--- config.mk ---
export PLATFORM = ihp-sg13g2
export DESIGN_NAME = forward
export DESIGN_NICKNAME = d
export VERILOG_FILES = /design/src/rtl/forward_pkg.sv /design/src/rtl/forward_mux2.sv /design/src/rtl/forward.sv
export SDC_FILE = /design/constraint.sdc
export NUM_CORES = 1
export LEC_CHECK = 0
export BUFFER_PORTS_ARGS = -buffer_cell sg13g2_buf_1
export CORE_MARGIN = 17
export CORE_UTILIZATION = 25
export CTS_CLUSTER_DIAMETER = 30
export DETAILED_ROUTE_END_ITERATION = 6
export GPL_TIMING_DRIVEN = 0
export PLACE_DENSITY_LB_ADDON = 0.15
export SETUP_SLACK_MARGIN = 0.2
export SYNTH_ARGS = -nofsm -noshare
export SYNTH_HDL_FRONTEND = slang
export SYNTH_SLANG_ARGS = --single-unit
--- constraint.sdc ---
create_clock -name clk -period 1.9 [get_ports clk]
set_input_delay 0.19 -clock clk [delete_from_list [all_inputs] [get_ports clk]]
set_output_delay 0.19 -clock clk [all_outputs]
set_load 0.05 [all_outputs]
--- src/rtl/forward_pkg.sv ---
// Shared pipeline constants for the 5-stage MIPS datapath: widths, the zero
// register, and bit positions of the EX/MEM and MEM/WB pipeline registers.
package forward_pkg;

  localparam int DATA_W = 32;
  localparam int REG_W  = 5;

  localparam logic [REG_W-1:0] REG_ZERO = 5'd0;

  // EXMEMReg field positions
  localparam int EXMEM_REGWRITE   = 74;
  localparam int EXMEM_MEMWRITE   = 73;
  localparam int EXMEM_MEMTOREG   = 72;
  localparam int EXMEM_MEMREAD    = 71;
  localparam int EXMEM_WREG_HI    = 68;
  localparam int EXMEM_WREG_LO    = 64;
  localparam int EXMEM_WDATA_HI   = 63;
  localparam int EXMEM_WDATA_LO   = 32;
  localparam int EXMEM_ALU_HI     = 31;
  localparam int EXMEM_ALU_LO     = 0;

  // MEMWBReg field positions
  localparam int MEMWB_MEMTOREG   = 70;
  localparam int MEMWB_ADDR_HI    = 69;
  localparam int MEMWB_ADDR_LO    = 38;
  localparam int MEMWB_REGWRITE   = 37;
  localparam int MEMWB_WREG_HI    = 36;
  localparam int MEMWB_WREG_LO    = 32;
  localparam int MEMWB_RDDATA_HI  = 31;
  localparam int MEMWB_RDDATA_LO  = 0;

endpackage

--- src/rtl/forward_mux2.sv ---
// Generic DATA_W-wide 2:1 select, shared by the pipeline's datapath muxes.
module forward_mux2 #(
  parameter int DATA_W = forward_pkg::DATA_W
) (
  input  logic              i_sel,
  input  logic [DATA_W-1:0] i_a0,
  input  logic [DATA_W-1:0] i_a1,
  output logic [DATA_W-1:0] o_y
);

  assign o_y = i_sel ? i_a1 : i_a0;

endmodule

--- src/rtl/forward.sv ---
// Memory-stage store-data forwarding: a load in MEM/WB feeds its read data to
// a dependent store in MEM. Also keeps a delayed hit flag and a saturating count.
module forward #(
  parameter int DATA_W = forward_pkg::DATA_W,
  parameter int REG_W  = forward_pkg::REG_W,
  parameter int CNT_W  = 16
) (
  input  logic              clk,
  input  logic              rst,
  input  logic [REG_W-1:0]  RegLw,
  input  logic [REG_W-1:0]  RegSw,
  input  logic              WriteEnable,
  input  logic              MemToRegWrite,
  input  logic              StoreValid,
  input  logic [DATA_W-1:0] LwData,
  input  logic [DATA_W-1:0] SwData,
  output logic              forwardF,
  output logic [DATA_W-1:0] StoreData,
  output logic              forwardF_q,
  output logic [CNT_W-1:0]  ForwardCount
);

  import forward_pkg::*;

  logic             w_hit;
  logic             r_hit_p0;
  logic [CNT_W-1:0] r_cnt_p0;

  // Register 0 is hardwired to zero, so a load "to $0" must never forward.
  assign w_hit = !rst && WriteEnable && MemToRegWrite && StoreValid &&
                 (RegLw != REG_W'(REG_ZERO)) && (RegLw == RegSw);

  forward_mux2 #(.DATA_W(DATA_W)) u_mux (
    .i_sel (w_hit),
    .i_a0  (SwData),
    .i_a1  (LwData),
    .o_y   (StoreData)
  );

  // stage p0: delayed hit flag and saturating event counter
  always_ff @(posedge clk) begin
    if (rst) begin
      r_hit_p0 <= 1'b0;
      r_cnt_p0 <= '0;
    end else begin
      r_hit_p0 <= w_hit;
      if (w_hit && (r_cnt_p0 != {CNT_W{1'b1}}))
        r_cnt_p0 <= r_cnt_p0 + 1'b1;
    end
  end

  assign forwardF     = w_hit;
  assign forwardF_q   = r_hit_p0;
  assign ForwardCount = r_cnt_p0;

endmodule

--- ihp-sg13g2_excerpts/config.mk ---
# Some lines of ihp-sg13g2/config.mk
# The design's config.mk overrides what is set with ?=.
export DONT_USE_CELLS += \
sg13g2_lgcp_1 \
sg13g2_sighold \
sg13g2_slgcp_1 \
sg13g2_dfrbp_2
export IO_PLACER_V ?= Metal2
export IO_PLACER_H ?= Metal3
export MIN_ROUTING_LAYER    ?= Metal2
export MAX_ROUTING_LAYER    ?= Metal5
--- ihp-sg13g2_excerpts/tech.lef ---
# Some lines of ihp-sg13g2/lef/sg13g2_tech.lef
LAYER Metal2
  TYPE ROUTING ;
  DIRECTION VERTICAL ;
  PITCH 0.48 ;
  WIDTH 0.20 ;
END Metal2
LAYER Metal3
  TYPE ROUTING ;
  DIRECTION HORIZONTAL ;
  PITCH 0.42 ;
  WIDTH 0.20 ;
END Metal3
LAYER Metal4
  TYPE ROUTING ;
  DIRECTION VERTICAL ;
  PITCH 0.48 ;
  WIDTH 0.20 ;
END Metal4
LAYER Metal5
  TYPE ROUTING ;
  DIRECTION HORIZONTAL ;
  PITCH 0.42 ;
  WIDTH 0.20 ;
END Metal5
# Some lines of ihp-sg13g2/lef/sg13g2_stdcell.lef
SITE CoreSite
  CLASS CORE ;
  SIZE 0.48 BY 3.78 ;
END CoreSite
--- ihp-sg13g2_excerpts/setRC.tcl ---
# Some lines of ihp-sg13g2/setRC.tcl
# Resistance in kohm and capacitance in pF, per um of wire. Final timing uses extracted values instead.
set_layer_rc -layer Metal2 -resistance 2.53519E-03 -capacitance 1.69121E-04
set_layer_rc -layer Metal3 -resistance 1.54329E-03 -capacitance 1.82832E-04
set_layer_rc -layer Metal4 -resistance 6.31424E-04 -capacitance 1.66454E-04
set_layer_rc -layer Metal5 -resistance 6.84051E-04 -capacitance 8.57431E-05
set_wire_rc -signal -resistance 2.07259E-03 -capacitance 1.73072E-04
set_wire_rc -clock -resistance 2.48603E-03 -capacitance 1.44812E-04
--- ihp-sg13g2_excerpts/cells.lib ---
/* Parts of the Liberty data used for synthesis and timing (excerpt, values as in the source). It
   holds, for a selection of cell families, the type with the most instances after synthesis of the
   first run. Some cells of the worst setup path after synthesis of the first run are included.
   Delay tables are given for some arcs of that path. Further tables are examples, with their first
   few index points only. Other cells, attributes and tables are omitted. */
/* ihp-sg13g2/lib/sg13g2_stdcell_typ_1p20V_25C.lib */
library (sg13g2_stdcell_typ_1p20V_25C) {
  delay_model : table_lookup;
  capacitive_load_unit (1,pf);
  leakage_power_unit : "1pW";
  time_unit : "1ns";
  voltage_unit : "1V";
  nom_temperature : 25;
  nom_voltage : 1.2;
  operating_conditions (sg13g2_stdcell_typ_1p20V_25C) {
    process : 1;
    temperature : 25;
    voltage : 1.2;
  }
  power_lut_template (POWER_7x7ds1) {
    variable_1 : input_transition_time;
    variable_2 : total_output_net_capacitance;
  }
  lu_table_template (TIMING_DELAY_7x7ds1) {
    variable_1 : input_net_transition;
    variable_2 : total_output_net_capacitance;
  }
  power_lut_template (passive_POWER_7x1ds1) {
    variable_1 : input_transition_time;
  }
  cell (sg13g2_buf_4) {
    area : 14.5152;
    pin (X) {
      direction : "output";
      function : "A";
      max_capacitance : 1.2;
      timing () {
        related_pin : "A";
        timing_sense : positive_unate;
        timing_type : combinational;
        cell_fall (TIMING_DELAY_7x7ds1) {
          index_1 ("0.0186, 0.0966, 0.174, 0.3294, 0.6408, 1.263, 2.5074");
          index_2 ("0.001, 0.0936, 0.156, 0.2592, 0.432, 0.72, 1.2");
          values ( \
            "0.0624446, 0.126646, 0.162059, 0.219971, 0.3164, 0.47678, 0.744084", \
            "0.0998451, 0.165055, 0.200625, 0.258456, 0.354944, 0.515315, 0.782426", \
            "0.124525, 0.191821, 0.227359, 0.285247, 0.381483, 0.541902, 0.809068", \
            "0.159644, 0.231784, 0.267445, 0.325087, 0.421314, 0.581694, 0.848629", \
            "0.206049, 0.287523, 0.324136, 0.381138, 0.476863, 0.636349, 0.903047", \
            "0.260422, 0.356317, 0.393672, 0.451581, 0.546171, 0.704788, 0.970741", \
            "0.316414, 0.433542, 0.476436, 0.536923, 0.632485, 0.792146, 1.05667" \
          );
        }
      }
    }
    pin (A) {
      direction : "input";
      capacitance : 0.00370215;
    }
  }
  cell (sg13g2_dfrbpq_1) {
    area : 48.9888;
    cell_leakage_power : 510.516;
    pin (Q) {
      direction : "output";
      function : "IQ";
      max_capacitance : 0.3;
    }
    pin (CLK) {
      direction : "input";
      capacitance : 0.00276968;
      internal_power () {
        rise_power (passive_POWER_7x1ds1) {
          index_1 ("0.0186, 0.0966");
          values ( \
            "0.0110468, 0.0106605" \
          );
        }
      }
    }
    pin (D) {
      direction : "input";
      capacitance : 0.00141962;
    }
    pin (RESET_B) {
      direction : "input";
      capacitance : 0.00508666;
    }
    ff (IQ,IQN) {
      clear : "RESET_B'";
      clocked_on : "CLK";
      next_state : "D";
    }
  }
  cell (sg13g2_mux2_1) {
    area : 18.144;
    cell_leakage_power : 246.339;
    pin (X) {
      direction : "output";
      function : "(!S*A0)+(S*A1)";
      max_capacitance : 0.3;
      internal_power () {
        related_pin : "S";
        rise_power (POWER_7x7ds1) {
          index_1 ("0.0186, 0.0966, 0.174");
          index_2 ("0.001, 0.0234");
          values ( \
            "0.00907677, 0.00945737", \
            "0.00898543, 0.00934673", \
            "0.00895423, 0.00924473" \
          );
        }
      }
    }
    pin (A0) {
      direction : "input";
      capacitance : 0.00278055;
    }
    pin (A1) {
      direction : "input";
      capacitance : 0.00288461;
    }
    pin (S) {
      direction : "input";
      capacitance : 0.00505031;
    }
  }
  cell (sg13g2_nand2_1) {
    area : 7.2576;
    cell_leakage_power : 81.2456;
    pin (Y) {
      direction : "output";
      function : "!(A*B)";
      max_capacitance : 0.3;
    }
    pin (A) {
      direction : "input";
      capacitance : 0.00288593;
    }
    pin (B) {
      direction : "input";
      capacitance : 0.00297812;
    }
  }
  cell (sg13g2_nand4_1) {
    area : 10.8864;
    pin (Y) {
      direction : "output";
      function : "!(A*B*C*D)";
      max_capacitance : 0.3;
      timing () {
        related_pin : "B";
        timing_sense : negative_unate;
        timing_type : combinational;
        cell_fall (TIMING_DELAY_7x7ds1) {
          index_1 ("0.0186, 0.0966, 0.174, 0.3294, 0.6408, 1.263, 2.5074");
          index_2 ("0.001, 0.0234, 0.039, 0.0648, 0.108, 0.18, 0.3");
          values ( \
            "0.0712232, 0.249198, 0.371532, 0.573904, 0.912287, 1.4768, 2.41725", \
            "0.0971045, 0.281225, 0.404159, 0.607289, 0.945852, 1.51009, 2.45048", \
            "0.115536, 0.311595, 0.435433, 0.638403, 0.97753, 1.54208, 2.48256", \
            "0.142168, 0.366828, 0.495835, 0.701153, 1.0408, 1.60588, 2.54714", \
            "0.179651, 0.458491, 0.602686, 0.821321, 1.16821, 1.73442, 2.67545", \
            "0.235331, 0.597597, 0.774187, 1.02576, 1.4034, 1.98936, 2.93715", \
            "0.322433, 0.80121, 1.02814, 1.34115, 1.78887, 2.44142, 3.4374" \
          );
        }
      }
    }
    pin (A) {
      direction : "input";
      capacitance : 0.00287103;
    }
    pin (B) {
      direction : "input";
      capacitance : 0.00301034;
    }
    pin (C) {
      direction : "input";
      capacitance : 0.00302907;
    }
    pin (D) {
      direction : "input";
      capacitance : 0.00299934;
    }
  }
  cell (sg13g2_nor2_1) {
    area : 7.2576;
    cell_leakage_power : 82.9235;
    pin (Y) {
      direction : "output";
      function : "!(A+B)";
      max_capacitance : 0.3;
    }
    pin (A) {
      direction : "input";
      capacitance : 0.00304068;
    }
    pin (B) {
      direction : "input";
      capacitance : 0.00291906;
    }
  }
  cell (sg13g2_or2_1) {
    area : 9.072;
    pin (X) {
      direction : "output";
      function : "(A+B)";
      max_capacitance : 0.3;
      timing () {
        related_pin : "A";
        timing_sense : positive_unate;
        timing_type : combinational;
        cell_fall (TIMING_DELAY_7x7ds1) {
          index_1 ("0.0186, 0.0966, 0.174, 0.3294, 0.6408, 1.263, 2.5074");
          index_2 ("0.001, 0.0234, 0.039, 0.0648, 0.108, 0.18, 0.3");
          values ( \
            "0.0927283, 0.157376, 0.193404, 0.251186, 0.347438, 0.507274, 0.773598", \
            "0.122088, 0.187558, 0.223618, 0.281505, 0.377676, 0.537585, 0.803749", \
            "0.142595, 0.209748, 0.246085, 0.304107, 0.400403, 0.56034, 0.826462", \
            "0.172335, 0.242905, 0.279786, 0.338107, 0.434607, 0.594686, 0.861024", \
            "0.213307, 0.291009, 0.328787, 0.387454, 0.484162, 0.64445, 0.910705", \
            "0.26711, 0.357022, 0.396859, 0.456482, 0.553222, 0.713341, 0.979829", \
            "0.336375, 0.446058, 0.490839, 0.553883, 0.653295, 0.813734, 1.08136" \
          );
        }
      }
    }
    pin (A) {
      direction : "input";
      capacitance : 0.00246875;
    }
    pin (B) {
      direction : "input";
      capacitance : 0.00229712;
    }
  }
}
== Use of the excerpt's cells after synthesis of the first run ==
Cells by type
  mux2_1: number 44, total area 798.3 um^2
  dfrbpq_1: number 17, total area 832.8 um^2
  nor2_1: number 16, total area 116.1 um^2
  nand2_1: number 8, total area 58.1 um^2
  buf_4: number 6, total area 87.1 um^2
  nand4_1: number 3, total area 32.7 um^2
  or2_1: number 3, total area 27.2 um^2
  other types (23): number 64, total area 791.1 um^2
  total: number 161, total area 2743.4 um^2

== Worst setup path after synthesis of the first run, arc by arc ==
OpenSTA, ideal clock, no wires.
Start of the path
  kind: register -> register
  launch clock arrival: 0.0000 ns
Arc by arc
  dfrbpq_1: pins CLK -> Q, transitions rise -> rise, input slew 0.0000 ns, load capacitance 0.0641 pF, arc delay 0.3257 ns
  nand4_1: pins B -> Y, transitions rise -> fall, input slew 0.2661 ns, load capacitance 0.0050 pF, arc delay 0.1699 ns
  or2_1: pins A -> X, transitions fall -> fall, input slew 0.1296 ns, load capacitance 0.0104 pF, arc delay 0.1586 ns
  or2_1: pins B -> X, transitions fall -> fall, input slew 0.0507 ns, load capacitance 0.0036 pF, arc delay 0.1066 ns
  buf_4: pins A -> X, transitions fall -> fall, input slew 0.0301 ns, load capacitance 0.0249 pF, arc delay 0.0846 ns
  nor4_1: pins B -> Y, transitions fall -> rise, input slew 0.0341 ns, load capacitance 0.0051 pF, arc delay 0.1648 ns
  mux2_1: pins S -> X, transitions rise -> fall, input slew 0.1615 ns, load capacitance 0.0014 pF, arc delay 0.1911 ns
At the end point
  data arrival time: 1.2012 ns
  data required time: 1.7780 ns
  path slack: 0.5768 ns

==> metrics.cfg, run 1 <==
[run_status]
status = completed

[cts]
path_clk_slew_ps = 40
cts_tree = done
insertion_delay_ps = 190
cts_max_level = 2
cts_sinks = 17
cts-root-buf = buf_4
cts_hold_buffers = 0
cts_buffer_depth = 2
cts-buffers-inserted = 5

[critical_path]
worst_setup_path_start_kind = input pin
crit_required_ps = 1710
cp_top_family = buffers and inverters
cp_num_buf_inv = 9
cpMostUsedCell = buf_4
critPathMaxStageDelay_ps = 170
criticalPathCategory = in -> out
path_max_fanout = 8
slowest_stage = and4_1
endpoint_kind = output pin
crit_path_cell_trace = buf_8, buf_4, inv_4, and4_1, nand4_1, buf_4, buf_16, buf_8, buf_4, buf_4, mux2_1, buf_4
crit_arrival_ps = 1410

[finish]
fin_nets = 400
syn2layout_area_growth_pct = 55.5
utilization_pct = 40.1
drive_above_1_share_pct = 17.4
final_area_sq_um = 4270
antenna-diode-count = 0

[job]
cap_violations = 0

[sta]
finalHoldViolations = 0
tightest_slew_ps = 237
relSlewSlack_pct = 90.6
period_share_pct = 84.0
fmax_mhz = 627
rsz0062_at_grt = no
setup_viol = 0
setup_ws_ps = 304
min_period_ps = 1600
drv_fanout = 0
drv_slew = 0
skew_ps = 4.78

[routing]
vias = 1580
drtAntennaViolNets = 0
wl_per_cell_um = 26.0
via_per_inst = 4.91
drtIter0Drc = 74
drc = 0
drt_pass1_iterations = 4
drt-total-wl_mm = 8.38

[placement]
gp_congestion = 0.652
port_buffers = 127
dpl_cell_area_sq_um = 3850
place_worst_setup_slack_ps = -179
place_hpwl_mm = 7.07

[synth]
yosysTopAreaCell = dfrbpq_1
netlist_area_sq_um = 2740
netlist.area_leader.share_pct = 30.4
synth_most_common_cell = mux2_1
yosys-top-cells-count = mux2_1 (44), dfrbpq_1 (17), nor2_1 (16)
synth_area_leaders = dfrbpq_1 (30%), mux2_1 (29%), nor2_1 (4.2%)
synth_cell_types = 30
ys_seq_area_share_pct = 30.4
avgSynthCellArea_sq_um = 17.0
yosys_most_used_dff = dfrbpq_1
synthCells = 161
synth_warnings = 1
synth-seq-cells = 17

[power_and_ir_drop]
powerDensity_nw_per_um2 = 205
p_leak_uw = 0.424
peakVddDrop_mv = 6.14

[floorplan]
rows = 27
coreArea_sq_um = 10600
initial_utilization_pct = 25.8
io_pins = 129
die-area_sq_um = 19300
die_y_um = 139
chipWidth_um = 139
num_tap_cells = 0

[hold_path]
hp-class = in -> reg

[grt]
grt_pass1_vias = 1801
grt_max_degree = 9
overflow = 0
grt_pass1_wl_mm = 12.3
antenna_found_initial = 0
track_usage_pct = 5.85

==> registers in the layout, indices dropped and copies added (netlist names) <==
register / count
forwardF_q: 1
ForwardCount: 16
==> repair_timing <==
action | in CTS | in global routing
gates resized for setup | 57 | 14
pin swaps | 0 | 1
endpoints found under the setup margin | 31 | 33
setup buffers | 0 | 1
==> worst register-to-register path, delay by kind of cell, from the launching register on <==
family                 cells  stage delay [ps]
DFF                        1              240
and+or+nand+nor            4              710
buffers and inverters      2              270
muxes                      1              130
==> layout by cell type, fill, tap and decap left out, drive strengths merged, types with 6 or more instances in the layout <==
master / count
nor2: 17
nor4: 6
inv: 9
nor2b: 10
nor3: 6
buf: 153
o21ai: 7
dfrbpq: 17
nand2: 8
mux2: 44
tiehi: 17
==> worst paths after layout <==
check	cells after the start	slack, ps	endpoint	startpoint
max	12	300	StoreData[19]	rst
min	3	210	ForwardCount[0]	rst
max reg2reg	7	440	ForwardCount[13]	ForwardCount[8]
min reg2reg	2	320	ForwardCount[15]	ForwardCount[15]
==> through the flow <==
step	power (uW)	TNS [ps]	instances	hold slack, ps
2_1_floorplan	589	0	177	380
3_3_place_gp	651	0	304	301
3_5_place_dp	654	-3990	313	310
4_1_cts	869	0	321	208
5_1_grt	914	0	322	208
6_report	877	0	322	215
==> kinds of logic after synthesis <==
logic type / synth area share, %
other: 0.265
AO/OA/AOI/OAI: 2.98
buffers and inverters: 8.47
flip-flops: 30.4
AND/OR/NAND/NOR: 26.7
multiplexers: 29.1
XOR/XNOR: 2.12
==> final cells by class <==
cell class | count | area, sq um
clock buffers | 5 | 72.6
fillers | 682 | 6360
flip-flops and latches | 17 | 833
plain buffers | 11 | 194
tie cells | 17 | 123
multi-input cells | 126 | 1680
inverters | 6 | 38.1
repair buffers | 137 | 1310
clock inverters | 3 | 16.3
==> power by group <==
group | switching, uW | internal (uW)
registers | 0.0601 | 483
logic | 110 | 87.1
clock network | 94.1 | 101
total | 205 | 672
==> per-layer routing <==
layer	routed length, um	part of all wire, %	up-vias	track usage (%)
Metal1	-	-	890	-
Metal2	3700	44	678	11.7
Metal3	4640	55	12	11.6
Metal4	43	0.51	0	0
Metal5	0	0	-	0
Note: power is estimated with default switching activity, not from simulation.
==> inputs of run 2 (changes only) <==
==> constraint.sdc (replaced) <==
create_clock -name clk -period 1.6 [get_ports clk]
set_input_delay 0.16 -clock clk [delete_from_list [all_inputs] [get_ports clk]]
set_output_delay 0.16 -clock clk [all_outputs]
set_load 0.05 [all_outputs]
==> run 2 against run 1 <==
Compared with the run above:
- worst hold slack gained 32 ps
- register-to-register slack worse by 130 ps
- worst setup slack lost 140 ps
- critical path type unchanged
- critical endpoint is now StoreData[20]
- largest power group unchanged
==> metrics.cfg, run 2 (synthesis results as in run 1) <==
[floorplan]
die_y_um = 139
initial_utilization_pct = 25.8
die-area_sq_um = 19300
coreArea_sq_um = 10600
io_pins = 129
chipWidth_um = 139
rows = 27
num_tap_cells = 0

[sta]
whs_ps = 247
period_share_pct = 89.4
tightest_slew_ps = 231
min_period_ps = 1430
skew_ps = 5.90
finalHoldViolations = 0
drv_slew = 0
setup_viol = 0
relSlewSlack_pct = 90.8
rsz0062_at_grt = yes
drv_fanout = 0
fmax_mhz = 699

[critical_path]
crit_arrival_ps = 1270
path_max_fanout = 8
worst_setup_path_start_kind = input pin
crit_required_ps = 1440
endpoint_kind = output pin
criticalPathCategory = in -> out

[routing]
drt_pass1_iterations = 4
drc = 0
via_per_inst = 4.94
drt-total-wl_mm = 9.06
drtAntennaViolNets = 0
drtIter0Drc = 59
vias = 1684
wl_per_cell_um = 26.6

[finish]
antenna-diode-count = 0
multi_input_area_sq_um = 1690
fill_cells = 633
largest_register_ffs = 16
final_common_cell = buf_1
layout_common_cells = buf_1 (117), mux2_1 (44), buf_8 (33)
regArea_sq_um = 833
drive_above_1_share_pct = 19.9
fin_nets = 419
layout.cells.non_filler = 341
syn2layout_area_growth_pct = 80.5

[grt]
grt_pass1_wl_mm = 13.4
metal3_usage_pct = 12.0
grt_max_degree = 9
use_metal4_pct = 0
grt_busiest_layer = Metal2
antenna_found_initial = 0
grt_use_metal2_pct = 13.4
grt_pass1_vias = 1877
track_usage_pct = 6.34
overflow = 0

[cts]
cts_tree = done
cts_hold_buffers = 0
cts-buffers-inserted = 5
cts-root-buf = buf_4
cts_sinks = 17
path_clk_slew_ps = 40
cts_buffer_depth = 2
cts_max_level = 2
insertion_delay_ps = 190

[power_and_ir_drop]
powerDensity_nw_per_um2 = 222
p_comb_share_pct = 26.5
internal_power_uw = 841
p_sw_share_pct = 23.3
p_clk_share_pct = 21.2
p_leak_uw = 0.399
power.net_switching_uw = 256
peakVddDrop_mv = 5.78
seqPwrFrac_pct = 52.3

[job]
cap_violations = 0

[placement]
place_hpwl_mm = 7.07
gp_congestion = 0.652
dp.cells = 313
port_buffers = 127

[hold_path]
hp-class = in -> reg

[run_status]
status = completed

-- run 2: worst max-delay path, stage by stage --
cell     delay, ps
buf_1           80
xor2_1         140
nor3_2         120
nand4_1        110
buf_4          120
buf_16          70
buf_16          80
buf_16          70
buf_16          70
mux2_1         160
buf_8          100
-- run 2: power groups by stage --
stage | clock network [uW] | registers (uW) | logic (uW)
4_1_cts | 240 | 573 | 266
2_1_floorplan | 0 | 581 | 119
3_3_place_gp | 0 | 581 | 192
3_5_place_dp | 0 | 581 | 195
6_report | 233 | 574 | 291
5_1_grt | 263 | 573 | 308
-- run 2: layout make-up --
class                           instances  area share, %
Timing Repair Buffer                  156           37.6
Buffer                                 11           6.23
Multi-Input combinational cell        126           34.1
Clock inverter                          3          0.330
Clock buffer                            5           1.47
Inverter                                6          0.916
Sequential cell                        17           16.8
Tie cell                               17           2.49
-- run 2: final timing paths --
check,start,endpoint,slack [ps],cells after the start
hold reg to reg,ForwardCount[15],ForwardCount[15],320,2
setup reg to reg,ForwardCount[1],ForwardCount[13],310,7
setup / recovery,RegLw[0],StoreData[20],170,11
hold / removal,RegSw[2],forwardF_q,250,3
-- run 2: metal layers --
layer,vias to the layer above,wire length [um]
Metal5,-,0
Metal4,0,60
Metal3,13,4790
Metal2,738,4210
Metal1,933,-
-- run 2: repair_timing --
item | CTS | global route
gates resized for setup | 110 | 21
setup buffers | 10 | 10
pin swaps | 5 | 7
gates cloned | 0 | 0
endpoints found under the setup margin | 41 | 41
-- run 2: through the flow --
stage               setup TNS [ps]  cell area, sq um  power (uW)  setup slack (ps)  utilization, %
floorplan                        0              2860         700               277               -
global placement                 0              3780         773               115            35.6
detailed placement          -11160              3850         776              -419            36.2
CTS                              0              4730        1080               185            44.5
global route                     0              4950        1140              68.4            46.6
finish                           0              4950        1100               169            46.6
==> inputs of run 3 (changes only) <==
--- a/config.mk
+++ b/config.mk
@@ -5,6 +5,7 @@
 export SDC_FILE = /design/constraint.sdc
 export NUM_CORES = 1
 export LEC_CHECK = 0
+export ABC_AREA = 1
 export BUFFER_PORTS_ARGS = -buffer_cell sg13g2_buf_1
 export CORE_MARGIN = 17
 export CORE_UTILIZATION = 25
==> run 3 against run 2 <==
Compared with the run above:
- the flow now finishes with violations (setup timing)
- clock power barely moved
- worst hold slack worse by 25 ps
- first-iteration DRC count grew to 2.9 times the previous value
- count of clock-buffer cells in the layout is the same
- maximum frequency down 19%
- worst setup slack got worse by 330 ps
- register-to-register slack lost 470 ps
- critical path depth grew 8
- via count rose by 14%
- global-route usage is 0.93 points higher
- final area is 9.5% higher
==> metrics.cfg, run 3 <==
[floorplan]
die_y_um = 134
rows = 25
num_tap_cells = 0
coreArea_sq_um = 9390
io_pins = 129
initial_utilization_pct = 26.6
die-area_sq_um = 18000
chipWidth_um = 134

[power_and_ir_drop]
p_sw_share_pct = 23.1
seqPwrFrac_pct = 52.0
p_leak_uw = 0.313
internal_power_uw = 848
powerDensity_nw_per_um2 = 204
p_clk_share_pct = 20.8
p_comb_share_pct = 27.1
power.net_switching_uw = 255
peakVddDrop_mv = 4.73

[routing]
vias = 1920
drtIter0Drc = 173
via_per_inst = 4.97
wl_metal3_mm = 4.29
drt-total-wl_mm = 10.2
wl_per_cell_um = 26.4
wl_metal4_um = 362
drc = 0
wl_metal2_mm = 5.54
drtAntennaViolNets = 0
drt_pass1_iterations = 4

[critical_path]
crit_path_cell_trace = nand2_2, nor3_2, nand4_1, buf_1, buf_1, buf_1, buf_1, buf_1, buf_1, buf_1, buf_1, buf_1, buf_1, buf_1, buf_1, buf_2, nor2_2, nand3_1, a21oi_1
r2r_end = ForwardCount[8]
criticalPathCategory = reg -> reg
slowest_stage = dfrbpq_2
cp_top_family = buffers and inverters
regToRegSetupSlack_ps = -160
cp_num_buf_inv = 13
critPathMaxStageDelay_ps = 190
worst_setup_path_start_kind = register
r2r_start = ForwardCount[1]
path_max_fanout = 2
cpMostUsedCell = buf_1
crit_arrival_ps = 1830
endpoint_kind = register
r2r_cells = 19
crit_required_ps = 1670

[finish]
largest_register_ffs = 16
final_area_sq_um = 5420
final_common_cell = buf_1
fin_nets = 464
layout.cells.non_filler = 386
antenna-diode-count = 0
drive_above_1_share_pct = 33.4
utilization_pct = 57.7
syn2layout_area_growth_pct = 117
layout_common_cells = buf_1 (138), buf_8 (44), mux2_2 (21)

[placement]
dpl_cell_area_sq_um = 3650
gp_congestion = 0.503
place_hpwl_mm = 6.77
dp.cells = 318
port_buffers = 128

[cts]
cts-root-buf = buf_4
cts-buffers-inserted = 5
cts_sinks = 17
cts_buffer_depth = 2
path_clk_slew_ps = 40
cts_tree = done
cts_max_level = 2
insertion_delay_ps = 190

[synth]
synth_most_common_cell = mux2_1
netlist_area_sq_um = 2500
yosysTopAreaCell = dfrbpq_1
synthCells = 168
synth_cell_types = 25
yosys-top-cells-count = mux2_1 (32), nand2_1 (23), inv_1 (19)
synth_area_leaders = dfrbpq_1 (33%), mux2_1 (23%), nand2_1 (6.7%)
synth-seq-cells = 17
netlist.area_leader.share_pct = 33.3
avgSynthCellArea_sq_um = 14.9
yosys_most_used_dff = dfrbpq_1
ys_seq_area_share_pct = 33.3
synth_warnings = 1

[job]
cap_violations = 0

[sta]
relSlewSlack_pct = 90.5
tns_ps = -844
whs_ps = 223
drv_fanout = 0
period_share_pct = 110
skew_ps = 3.07
fmax_mhz = 568
finalHoldViolations = 0
setup_ws_ps = -162
rsz0062_at_grt = yes
drv_slew = 0
setup_viol = 22
tightest_slew_ps = 238
min_period_ps = 1760

[grt]
overflow = 0
grt_pass1_wl_mm = 14.3
antenna_found_initial = 0
grt_pass1_vias = 1927
track_usage_pct = 7.27
grt_max_degree = 9

[run_status]
status = finished, violations left
violations = setup timing

[hold_path]
hp-start = rst
hp-class = in -> reg
hold_end = ForwardCount[12]
holdPathStages = 3

[run 3: changes by cell type in the layout (fill, tap and decap cells not counted), moves of 6 or more]
cell and delta:
nand2_2 +13, buf_1 +21, mux2_1 -33, nor2_1 -11, nor2b_1 -7, mux2_2 +21
nand2_1 +7, buf_8 +11, inv_1 +9, nand3_1 +7, o21ai_1 -6, a21oi_1 +11
[run 3: per-stage QoR]
step                      worst slack, ps  total power [uW]
after detailed placement             -578               779
after global placement               -321               778
final                                -162              1100
after CTS                            -118              1090
after floorplan                      54.3               707
after global routing                 -298              1150
[run 3: how the worst max path moves through the flow]
stage                          startpoint         endpoint  cells past startpoint
final                     ForwardCount[1]  ForwardCount[8]                     19
after floorplan           ForwardCount[1]  ForwardCount[4]                     12
after global placement                rst    StoreData[12]                     10
after CTS                 ForwardCount[0]  ForwardCount[7]                     20
after detailed placement              rst    StoreData[12]                     12
after global routing      ForwardCount[1]  ForwardCount[8]                     19
[run 3: metal layers]
metal	track usage, %	part of all wire [%]	vias up
Metal5	0	0	-
Metal4	0.131	3.5	0
Metal3	11.1	42	56
Metal2	18.8	54	872
Metal1	-	-	992
[run 3: cell families after synthesis]
| kind of cell | after synthesis | synth area share, % |
|---|---|---|
| and+or+nand+nor | 67 | 23.7 |
| muxes | 32 | 23.2 |
| buffers and inverters | 27 | 8.93 |
| AOI/OAI and AO/OA | 18 | 7.04 |
| DFF | 17 | 33.3 |
| xor gates and xnor gates | 6 | 3.48 |
| other | 1 | 0.290 |
[run 3: power groups by stage]
| stage | Sequential, uW | Combinational [uW] | Clock [uW] |
|---|---|---|---|
| finish | 574 | 300 | 230 |
| global route | 573 | 313 | 263 |
| CTS | 574 | 274 | 242 |
| detailed placement | 581 | 198 | 0 |
| global placement | 581 | 196 | 0 |
| floorplan | 582 | 125 | 0 |
[run 3: area by class of cell]
| cell class | count | area, sq um |
|---|---|---|
| Fill cell | 485 | 3970 |
| Timing Repair Buffer | 194 | 2410 |
| Multi-Input combinational cell | 123 | 1560 |
| Sequential cell | 17 | 840 |
| Buffer | 7 | 238 |
| Inverter | 20 | 161 |
| Tie cell | 17 | 123 |
| Clock buffer | 5 | 72.6 |
| Clock inverter | 3 | 16.3 |
[run 3: worst register-to-register path, stage by stage, from the launching register on]
cell	delay [ps]
dfrbpq_2	190
nand2_2	60
nor3_2	90
nand4_1	140
buf_1	110
buf_1	80
buf_1	70
buf_1	70
buf_1	60
buf_1	60
buf_1	60
buf_1	60
buf_1	70
buf_1	60
buf_1	60
buf_1	60
buf_2	80
nor2_2	60
nand3_1	90
a21oi_1	90
[run 3: what timing repair did]
| action | in CTS | in global routing |
|---|---|---|
| resized for setup | 134 | 54 |
| endpoints found under the setup margin | 49 | 49 |
| setup buffers | 52 | 8 |
| hold buffers | 0 | 0 |
| pin swaps | 10 | 20 |
